**src/rtl/pipe_hazard_ctrl.sv**
```systemverilog
// Pipeline sequencing controller for the 4-stage 8-bit core: drives inter-stage
// register enables/flushes for load-use, taken branches, memory waits, HALT and timeout.
module pipe_hazard_ctrl #(
    parameter int REG_ADDR_W  = 3,
    parameter int MEM_TIMEOUT = 64
) (
    input  logic                  clk,
    input  logic                  reset,
    input  logic                  id_valid,
    input  logic                  id_use_a,
    input  logic                  id_use_b,
    input  logic [REG_ADDR_W-1:0] id_src_a,
    input  logic [REG_ADDR_W-1:0] id_src_b,
    input  logic                  ex_valid,
    input  logic                  ex_read_mem,
    input  logic [REG_ADDR_W-1:0] ex_dst,
    input  logic                  ex_branch_taken,
    input  logic                  ex_halt,
    input  logic                  mem_busy,
    input  logic                  resume,
    output logic                  pc_en,
    output logic                  pc_load,
    output logic                  if_id_en,
    output logic                  if_id_flush,
    output logic                  id_ex_en,
    output logic                  id_ex_flush,
    output logic                  ex_mem_en,
    output logic                  halted,
    output logic                  err,
    output logic [15:0]           stall_cnt
);

    localparam logic [1:0] ST_RUN      = 2'd0;
    localparam logic [1:0] ST_MEM_WAIT = 2'd1;
    localparam logic [1:0] ST_HALT     = 2'd2;
    localparam logic [1:0] ST_ERR      = 2'd3;

    localparam logic [7:0] WAIT_LAST = 8'(MEM_TIMEOUT - 1);

    logic [1:0]  state_q, state_d;
    logic [7:0]  wait_cnt_q, wait_cnt_d;
    logic [15:0] stall_cnt_q, stall_cnt_d;

    logic load_use;
    logic pc_en_c, pc_load_c, if_id_en_c, if_id_flush_c;
    logic id_ex_en_c, id_ex_flush_c, ex_mem_en_c, halted_c, err_c;

    assign load_use = id_valid & ex_valid & ex_read_mem &
                      ((id_use_a & (id_src_a == ex_dst)) |
                       (id_use_b & (id_src_b == ex_dst)));

    always_comb begin
        state_d       = state_q;
        wait_cnt_d    = wait_cnt_q;
        pc_en_c       = 1'b0;
        pc_load_c     = 1'b0;
        if_id_en_c    = 1'b0;
        if_id_flush_c = 1'b0;
        id_ex_en_c    = 1'b0;
        id_ex_flush_c = 1'b0;
        ex_mem_en_c   = 1'b0;
        halted_c      = 1'b0;
        err_c         = 1'b0;
        case (state_q)
            ST_RUN, ST_MEM_WAIT: begin
                if (mem_busy) begin
                    // Whole pipe frozen; wait_cnt is 0 in RUN so the first busy cycle lands on 1.
                    if (wait_cnt_q == WAIT_LAST) begin
                        state_d = ST_ERR;
                    end else begin
                        state_d    = ST_MEM_WAIT;
                        wait_cnt_d = wait_cnt_q + 8'd1;
                    end
                end else begin
                    state_d     = ST_RUN;
                    wait_cnt_d  = 8'd0;
                    pc_en_c     = 1'b1;
                    if_id_en_c  = 1'b1;
                    id_ex_en_c  = 1'b1;
                    ex_mem_en_c = 1'b1;
                    if (ex_branch_taken) begin
                        pc_load_c     = 1'b1;
                        if_id_flush_c = 1'b1;
                        id_ex_flush_c = 1'b1;
                    end else if (ex_valid && ex_halt) begin
                        pc_en_c       = 1'b0;
                        if_id_en_c    = 1'b0;
                        id_ex_flush_c = 1'b1;
                        state_d       = ST_HALT;
                    end else if (load_use) begin
                        pc_en_c       = 1'b0;
                        if_id_en_c    = 1'b0;
                        id_ex_flush_c = 1'b1;
                    end
                end
            end
            ST_HALT: begin
                halted_c   = 1'b1;
                wait_cnt_d = 8'd0;
                if (resume) begin
                    state_d = ST_RUN;
                end
            end
            ST_ERR: begin
                err_c = 1'b1;
            end
            default: begin
                state_d    = ST_RUN;
                wait_cnt_d = 8'd0;
            end
        endcase
    end

    always_comb begin
        stall_cnt_d = stall_cnt_q;
        if (((state_q == ST_RUN) || (state_q == ST_MEM_WAIT)) && !pc_en_c &&
            (stall_cnt_q != 16'hFFFF)) begin
            stall_cnt_d = stall_cnt_q + 16'd1;
        end
    end

    always_ff @(posedge clk or posedge reset) begin
        if (reset) begin
            state_q     <= ST_RUN;
            wait_cnt_q  <= 8'd0;
            stall_cnt_q <= 16'd0;
        end else begin
            state_q     <= state_d;
            wait_cnt_q  <= wait_cnt_d;
            stall_cnt_q <= stall_cnt_d;
        end
    end

    // Outputs are forced quiet for as long as reset is held, independent of the clock.
    assign pc_en       = pc_en_c & ~reset;
    assign pc_load     = pc_load_c & ~reset;
    assign if_id_en    = if_id_en_c & ~reset;
    assign if_id_flush = if_id_flush_c & ~reset;
    assign id_ex_en    = id_ex_en_c & ~reset;
    assign id_ex_flush = id_ex_flush_c & ~reset;
    assign ex_mem_en   = ex_mem_en_c & ~reset;
    assign halted      = halted_c & ~reset;
    assign err         = err_c & ~reset;
    assign stall_cnt   = stall_cnt_q;

endmodule

```
**config.mk**
```make
export PLATFORM = ihp-sg13g2
export DESIGN_NAME = pipe_hazard_ctrl
export DESIGN_NICKNAME = d
export VERILOG_FILES = /design/src/rtl/pipe_hazard_ctrl.sv
export SDC_FILE = /design/constraint.sdc
export NUM_CORES = 1
export LEC_CHECK = 0
export ABC_AREA = 0
export BUFFER_PORTS_ARGS = -buffer_cell sg13g2_buf_2
export CORE_MARGIN = 24
export CORE_UTILIZATION = 53
export CTS_CLUSTER_SIZE = 4
export DETAILED_ROUTE_END_ITERATION = 16
export PLACE_DENSITY = 0.86
export SYNTH_ARGS = -nofsm -noshare
export SYNTH_HDL_FRONTEND = slang
export SYNTH_SLANG_ARGS = --single-unit
```
**constraint.sdc**
```tcl
create_clock -name clk -period 1.4 [get_ports clk]
set_input_delay 0.14 -clock clk [delete_from_list [all_inputs] [get_ports clk]]
set_output_delay 0.14 -clock clk [all_outputs]
set_load 0.02 [all_outputs]
```
# Word-level counts from Yosys, hierarchy flattened
# Index checks and enable logic that the tools add are counted.
[op_classes] div_mod_pow=0 eq_ne=9 mul=0 n_lt_le_gt_ge=0 mux=26 bitwise=13 reduce_logical=10 shift=0 n_addsub=2
[op_table] cell="2-to-1 mux 1 bit" n=17
[op_table] cell="adder 16 x 1 -> 16 bit (second input constant)" n=1
[op_table] cell="2-to-1 mux 8 bit" n=2
[op_table] cell="!= test 16 bit (second input constant)" n=1
[op_table] cell="one-hot mux 8 bit (2 select lines)" n=1
[op_table] cell="AND 1 bit" n=11
[op_table] cell="2-to-1 mux 2 bit" n=5
[op_table] cell="adder 8 x 1 -> 8 bit (second input constant)" n=1
[op_table] cell="== test 8 x 6 -> 1 bit (second input constant)" n=1
[op_table] cell="== test 3 bit" n=2
[op_table] cell="== test 2 bit (second input constant)" n=2
[op_table] cell="one-hot mux 2 bit (2 select lines)" n=1
[op_table] cell="AND reduction 2 bit" n=2
[op_table] cell="logical AND 1 bit" n=3
[op_table] cell="!= test 3 bit (second input constant)" n=1
[op_table] cell="== test 2 x 1 -> 1 bit (second input constant)" n=1
[op_table] cell="zero test 2 bit" n=1
[op_table] cell="!= test 2 bit (second input constant)" n=1
[op_table] cell="nonzero test 2 bit" n=1
[op_table] cell="OR reduction 2 bit" n=1
[op_table] cell="zero test 1 bit" n=1
[op_table] cell="logical OR 1 bit" n=1
[op_table] cell="NOT 1 bit" n=1
[op_table] cell="bitwise OR 1 bit" n=1
[word_totals] elab_cells=63 output_inout_bits=25 regBits=26 input_bits=20 n_memories=0 rom_bits=0 latch_bits=0 ram_bits=0

# Longest topological paths before layout
# Gate-level depths: netlist (run 1).
[depth] depth_word=12 ltp_mapped=7 depth_no_buf=5

# Least setup slack after synthesis (run 1)
# Ideal clock, no wire load.
[synth_timing] kind="reg2out" start="register state_q[1]" end="output port pc_en" setup_slack_ps=183 arrival_time_ps=1077 required_time_ps=1260 stages_incl_launch_ff=6 n_path_buf=2 cell_sequence="dfrbpq_1 -> buf_1 -> nor3_1 -> inv_1 -> a21oi_1 -> buf_1"
[synth_between] elab_chain_cells=4 elab_cells_between_ends=5 classes_between="eq/ne (1); mux (1); bitwise (1); reduce/logical (2)"
[synth_rtl] item="start: declaration" line="40" rtl="logic [1:0] state_q, state_d;"
[synth_rtl] item="start signal: assignment" line="128" rtl="state_q <= state_d;"
[synth_rtl] item="== test 2 x 1 -> 1 bit / zero test 2 bit (equally long branches)"
[synth_rtl] item="OR reduction 2 bit (*)"
[synth_rtl] item="2-to-1 mux 1 bit (*)"
[synth_rtl] item="AND 1 bit (*)"
[synth_rtl] item="end: declaration" line="21" rtl="output logic pc_en,"
# Mark *: on every way between the ends. The rest lies on a longest branch, timed or not.

# Final worst setup path (run 1)
[layout_timing] start="register state_q[1]" end="output port id_ex_flush"
[layout_between] elab_chain_cells=4 elab_cells_between_ends=5 classes_between="eq/ne (1); mux (1); bitwise (1); reduce/logical (2)"
[layout_rtl] item="== test 2 x 1 -> 1 bit / zero test 2 bit (equally long branches)" line="64" rtl="case (state_q)"
[layout_rtl] item="OR reduction 2 bit (*)" line="64"
[layout_rtl] item="2-to-1 mux 1 bit (*)" line="64"
[layout_rtl] item="AND 1 bit (*)" line="140" rtl="assign id_ex_flush = id_ex_flush_c & ~reset;"
[layout_rtl] item="end: declaration" line="26" rtl="output logic id_ex_flush,"
# Marks and branches as above.

==> results.md, run 1 <==
* GRT Residual Overflow at 0
* Site Rows at 18
* Final Hold Slack at 0.0932 ns
* Quantity of hold-fixing buffers added after cts at 0
* Clock latency at the later pin of the worst-skew pair at 0.20 ns
* Fraction of synthesized cell area taken by the top area cell type at 0.460
* Kind of critical path: reg2out
* Most Crowded Layer GR: Metal2
* WL final at 5990 um
* Type of origin of the critical path: flop
* Routability cong. at approximately 0.53
* Core Region at 4900 sq um
* Final hold violation count at 0
* Metal2 Usage GRT at 0.175
* Worst voltage drop across the vdd grid at 0.00597 V
* Antenna violations before repair at 0
* Warning count from the yosys run at 1
* Net Count, Synth at 186
* Hold path startpoint: resume
* Final max-slew violation count at 0
* Max Clock Freq at 808 MHz
* Internal power component at 0.00151 W
* Vertical die dimension at 120 um
* Vias in the first global route at 1,354
* Number of design rule violations left after detail routing at 0
* Hold crit path type: in2reg
* Slew at the pin closest to its max-slew limit at about 0.32 ns
* Clk sink count at 26
* All-layer global routing usage at 0.0594
* Nets@finish at 241
* Synthesized netlist cell count at 166
* Depth of the CTS H-tree at 2
* Max Root-Sink Buffers at 2
* Drt initial violations at 145
* Post-synth top flop: sg13g2_dfrbpq_1
* Reg-to-reg critical path endpoint: stall_cnt[12]
* Initial standard-cell utilization of the core at 0.565
* Worst-case hold path end point: state_q[1]
* Critical path peak fanout at 8
* Non-filler cells in the finished layout at 221
* Pin count of the biggest net entering global routing at 9
* Number of tap cells added at floorplan at 0
* Setup violation total in the final timing report at 0
* Setup slack of the most critical reg-to-reg path at 0.16 ns
* Growth of design area from synthesis to finish at 18.0%
* Pins over their fanout limit at 0
* Clock power share at 0.145
* Depth of the worst hold-timing path at 2
* Metal4 GRT Util at 0.00396
* Number of different library cells in the post-synthesis netlist at 29
* Setup repair after global routing missed its margin: false
* Max capacitance violation total at 0
* Static leakage at around 120 nW
* Critical R2R Launch: stall_cnt[0]
* Sequential power share at 0.630
* Period utilization at 0.884
* Number of I/O pins at 45
* Synthesized area per cell at 16.7 sq um
* Outcome: completed
* Routed vias at 1,430
* Clock transition at the registers of the reported paths at roughly 0.050 ns
* # diodes at 0
* Number of filler instances in the final layout at 230
* Total design power at 0.00205 W
* Most repeated cell in the gate-level netlist after synthesis: sg13g2_dfrbpq_1
* Metal3 Usage GRT at 0.0716
* Portion of the post-synthesis area used by sequential elements at 0.460
* Post-layout worst setup margin at 0.163 ns
* Ratio of cells with drive above 1 in the final layout at 0.244
* Areal power density over the cells at 629 nW/um^2
* Die Span X at 120 um
* Pre-CTS setup slack at 0.191 ns
* Area of the multi-input gates at 1380 sq um
* Synth area leaders: sg13g2_dfrbpq_1 46%, sg13g2_xnor2_1 9.4%, sg13g2_nand4_1 5.9%
* Wire length of the first global-routing pass at 9270 um
* Average wire per cell in the routed design at about 27 um
* Post-placement cell count at 214
* Post-layout minimum cycle time at 1.24 ns
* Sw Share at 0.263
* Vias per std cell at 6.47
* Cts bufs inserted at 5
* Iteration count of the initial detailed-routing pass at 4
* Count of nets left with antenna violations after detail routing at 0
* Clock tree from TritonCTS: done
* Required time of the worst setup path at 1.26 ns
* Total negative slack at 0 ns
* Clock tree skew after final layout at between 0.006 and 0.007 ns
* Relative slew margins at 0.871
* Endpoint class of the critical path: output port
* Cell taking the most area after synthesis: sg13g2_dfrbpq_1
* Port Buf Inserts at 44
* Power share of the combinational group at 0.225
* Total area of sequential cells at 1270 sq um
* Sw Pwr at 0.000541 W
* Top cells by count, synth: 26 x sg13g2_dfrbpq_1, 18 x sg13g2_xnor2_1, 15 x sg13g2_nand4_1
* Root buffer cell: sg13g2_buf_4
* Area of the mapped netlist at 2770 sq um
* Register bit total from synthesis at 26
* Worst endpoint data arrival time at 1.10 ns
* Number of cells on the worst reg-to-reg path at 5
* Half-perimeter wire length after detailed placement at around 5000 um
* Die ar. at about 14,000 sq um
## power groups by stage
stage / Clock (W) / Sequential, W / Combinational, W
floorplan: 0 / 0.00131 / 0.000261
global placement: 0 / 0.00129 / 0.000446
detailed placement: 0 / 0.00131 / 0.000462
CTS: 0.000305 / 0.00129 / 0.000465
global route: 0.000333 / 0.00131 / 0.000507
finish: 0.000298 / 0.00129 / 0.000462
## registers in the layout (all words and copies together), names as in the netlist
name,count
stall_cnt,16
state_q,2
wait_cnt_q,8
## area by class of cell
| type | count | share of cell area |
|---|---|---|
| Clock buffer | 5 | 0.0222 |
| Clock inverter | 2 | 0.00333 |
| Inverter | 6 | 0.0100 |
| Multi-Input combinational cell | 125 | 0.423 |
| Sequential cell | 26 | 0.390 |
| Timing Repair Buffer | 57 | 0.152 |
## placed cells by master, fill, tap and decap left out, drive strengths merged
master / Yosys / routed
buf: 9 / 62
dfrbpq: 26 / 26
xnor2: 18 / 18
nand4: 15 / 15
nand2: 13 / 13
and2: 11 / 11
nand3: 10 / 10
o21ai: 9 / 9
inv: 6 / 8
and4: 8 / 8
a21oi: 7 / 7
nand2b: 6 / 6
nor2: 5 / 5
and3: 4 / 4
nor2b: 3 / 3
xor2: 3 / 3
mux2: 3 / 3
or3: 2 / 2
a21o: 2 / 2
a22oi: 1 / 1
or4: 1 / 1
a221oi: 1 / 1
nor3: 1 / 1
or2: 1 / 1
nor4: 1 / 1
## per-stage QoR
step | utilization | cell area [sq um]
detailed placement | 0.648 | 3180
floorplan | - | 2770
global route | 0.667 | 3270
CTS | 0.665 | 3260
global placement | 0.648 | 3180
finish | 0.667 | 3270
## worst max-delay path, cell delays in order, from the launching register on
cell and delay (ns):
sg13g2_dfrbpq_1 0.21, sg13g2_buf_1 0.15, sg13g2_nor3_2 0.18, sg13g2_and2_1 0.16, sg13g2_a21o_1 0.09, sg13g2_buf_2 0.11
## metal layers
metal	share of wire	wire, um
Metal2	0.60	3600
Metal3	0.35	2120
Metal4	0.045	267
Metal5	0	0
## logic make-up (layout without fill, tap and decap cells)
kind of cell,after synthesis,in the layout,synth area share
and+or+nand+nor,81,81,0.296
buffers and inverters,15,70,0.0439
AOI/OAI and AO/OA,20,20,0.0708
muxes,3,3,0.0197
xor gates and xnor gates,21,21,0.110
DFF,26,26,0.460
## worst max path at each step
stage / start / cells after the start / end
2_1_floorplan: state_q[1] / 5 / pc_en
3_3_place_gp: stall_cnt[0] / 5 / stall_cnt[11]
3_5_place_dp: ex_dst[0] / 7 / stall_cnt[11]
4_1_cts: state_q[1] / 5 / id_ex_flush
5_1_grt: stall_cnt[2] / 5 / stall_cnt[11]
6_report: state_q[1] / 5 / id_ex_flush
## timing repair
item                                   CTS  global route
endpoints found under the hold margin    0             0
setup endpoints to repair                0             1
gates resized for setup                  0             1
setup buffers                            0             0
Note: power is estimated with default switching activity, not from simulation.
==> inputs of run 2 (changes only) <==
CORE_UTILIZATION = 57   (was 53)
GPL_TIMING_DRIVEN = 0   (was unset)
PLACE_DENSITY = 0.91   (was 0.86)
clock period = 1.5 ns   (was 1.4 ns; I/O delays follow)
==> results.md, run 2 (synthesized netlist as in run 1, its figures left out) <==
* Port Buf Inserts at 44
* Slew at the pin closest to its max-slew limit at 0.244 ns
* Most used cells in the layout excluding fill and tap cells: 48 x sg13g2_buf_2, 26 x sg13g2_dfrbpq_1, 18 x sg13g2_xnor2_1
* Required time of the worst setup path at approximately 1.4 ns
* Iteration count of the initial detailed-routing pass at 5
* Critical path peak fanout at 8
* # diodes at 0
* Max Root-Sink Buffers at 2
* Ratio of cells with drive above 1 in the final layout at 0.257
* Clock latency at the later pin of the worst-skew pair at 0.20 ns
* Routed vias at 1,454
* Vias per std cell at approximately 6.4
* Number of tap cells added at floorplan at 0
* Non-filler cells in the finished layout at 226
* Total negative slack at 0 ns
* Number of filler instances in the final layout at approximately 220
* Clock tree skew after final layout at 0.00993 ns
* Hold crit path type: in2reg
* Die ar. at between 10,000 and 15,000 sq um
* Drt initial violations at 152
* Dpl cell area at about 3200 sq um
* Site Rows at 17
* Areal power density over the cells at 583 nW/um^2
* Count of nets left with antenna violations after detail routing at 0
* Period utilization at 0.875
* Growth of design area from synthesis to finish at 20.1%
* Nets@finish at 246
* Clk sink count at 26
* Final design utilization at 0.743
* Vertical die dimension at 118 um
* Relative slew margins at 0.903
* WL final at between 6000 and 7000 um
* Setup repair after global routing missed its margin: false
* Static leakage at ~90 nW
* Antenna violations before repair at 0
* All-layer global routing usage at 0.0631
* Die Span X at approximately 120 um
* Most common cell after layout, fill and taps aside: sg13g2_buf_2
* Clock transition at the registers of the reported paths at 0.05 ns
* Type of origin of the critical path: flop
* Number of design rule violations left after detail routing at 0
* Final max-slew violation count at 0
* Core Region at 4470 sq um
* Half-perimeter wire length after detailed placement at around 5200 um
* Kind of critical path: reg2out
* Routability cong. at 0.518
* Vias in the first global route at between 1,000 and 1,500
* Wire length of the first global-routing pass at 9820 um
* Largest register FFs at 16
* Number of buffers added for setup after CTS at 0
* Cell area after layout at 3320 sq um
* Endpoint class of the critical path: output port
* Post-placement cell count at 219
* Average wire per cell in the routed design at about 28 um
* Outcome: completed
* Root buffer cell: sg13g2_buf_4
* GRT Residual Overflow at 0
* Pin count of the biggest net entering global routing at 9
* Final hold violation count at 0
* Max Clock Freq at 762 MHz
* Setup violation total in the final timing report at 0
* Pins over their fanout limit at 0
* Clock tree from TritonCTS: done
* Max capacitance violation total at 0
* Depth of the CTS H-tree at 2
* Initial standard-cell utilization of the core at 0.619
* Cts bufs inserted at 5
* Worst endpoint data arrival time at 1.16 ns
* Worst voltage drop across the vdd grid at 0.00514 V
* Number of I/O pins at 45
* Post-layout minimum cycle time at 1.31 ns
-- run 2: cell types whose count changed in the layout (fill, tap and decap cells not counted) --
cell and delta:
sg13g2_buf_1 +1, sg13g2_buf_2 +3, sg13g2_buf_8 +1
-- run 2: cell type report --
class | count | area, sq um | area share
plain buffers | 9 | 88.9 | 0.0267
clock buffers | 5 | 72.6 | 0.0218
clock inverters | 2 | 10.9 | 0.00328
inverters | 6 | 32.7 | 0.00983
multi-input cells | 125 | 1380 | 0.415
flip-flops and latches | 26 | 1270 | 0.383
repair buffers | 53 | 464 | 0.140
-- run 2: worst max-delay path, stage by stage, from the launching register on --
cell and delay, ns:
sg13g2_dfrbpq_1 0.19, sg13g2_buf_1 0.10, sg13g2_buf_1 0.16, sg13g2_nor3_2 0.17, sg13g2_inv_1 0.06, sg13g2_a21oi_1 0.10, sg13g2_buf_1 0.09, sg13g2_buf_2 0.10
-- run 2: path summary, 6_finish.rpt --
kind                              startpoint       endpoint  slack, ns  cells past startpoint
worst max-delay path              state_q[1]          pc_en       0.19                      7
worst max register to register  stall_cnt[0]  stall_cnt[11]       0.22                      5
max in group asynchronous              reset   stall_cnt[7]       0.58                      5
worst min register to register  stall_cnt[3]   stall_cnt[3]       0.29                      1
min in group asynchronous              reset   stall_cnt[9]       0.37                      3
worst min-delay path                  resume     state_q[1]        0.1                      2
-- run 2: through the flow --
step	hold WS, ns	setup slack, ns	power, W
2_1_floorplan	0.229	0.273	0.00147
3_3_place_gp	0.281	0.319	0.00162
3_5_place_dp	0.279	0.0238	0.00167
4_1_cts	0.0979	0.0967	0.00194
5_1_grt	0.101	0.100	0.00202
6_report	0.0992	0.188	0.00194
-- run 2: repair_timing --
item	CTS	global route
resized for setup	0	1
setup endpoints to repair	0	1
hold buffers	0	0
-- run 2: power by group --
| group | switching [W] | internal, W | total (W) |
|---|---|---|---|
| Combinational | 0.000273 | 0.000191 | 0.000464 |
| Sequential | 0.0000956 | 0.00111 | 0.00120 |
| Clock | 0.000144 | 0.000127 | 0.000271 |
-- run 2: metal layers --
layer   vias to the layer above  wire (um)  track usage
Metal2                      652       3630        0.190
Metal4                        0        430      0.00505
Metal5                        -          0            0
Metal3                       75       2160       0.0730
Metal1                      727          -            -
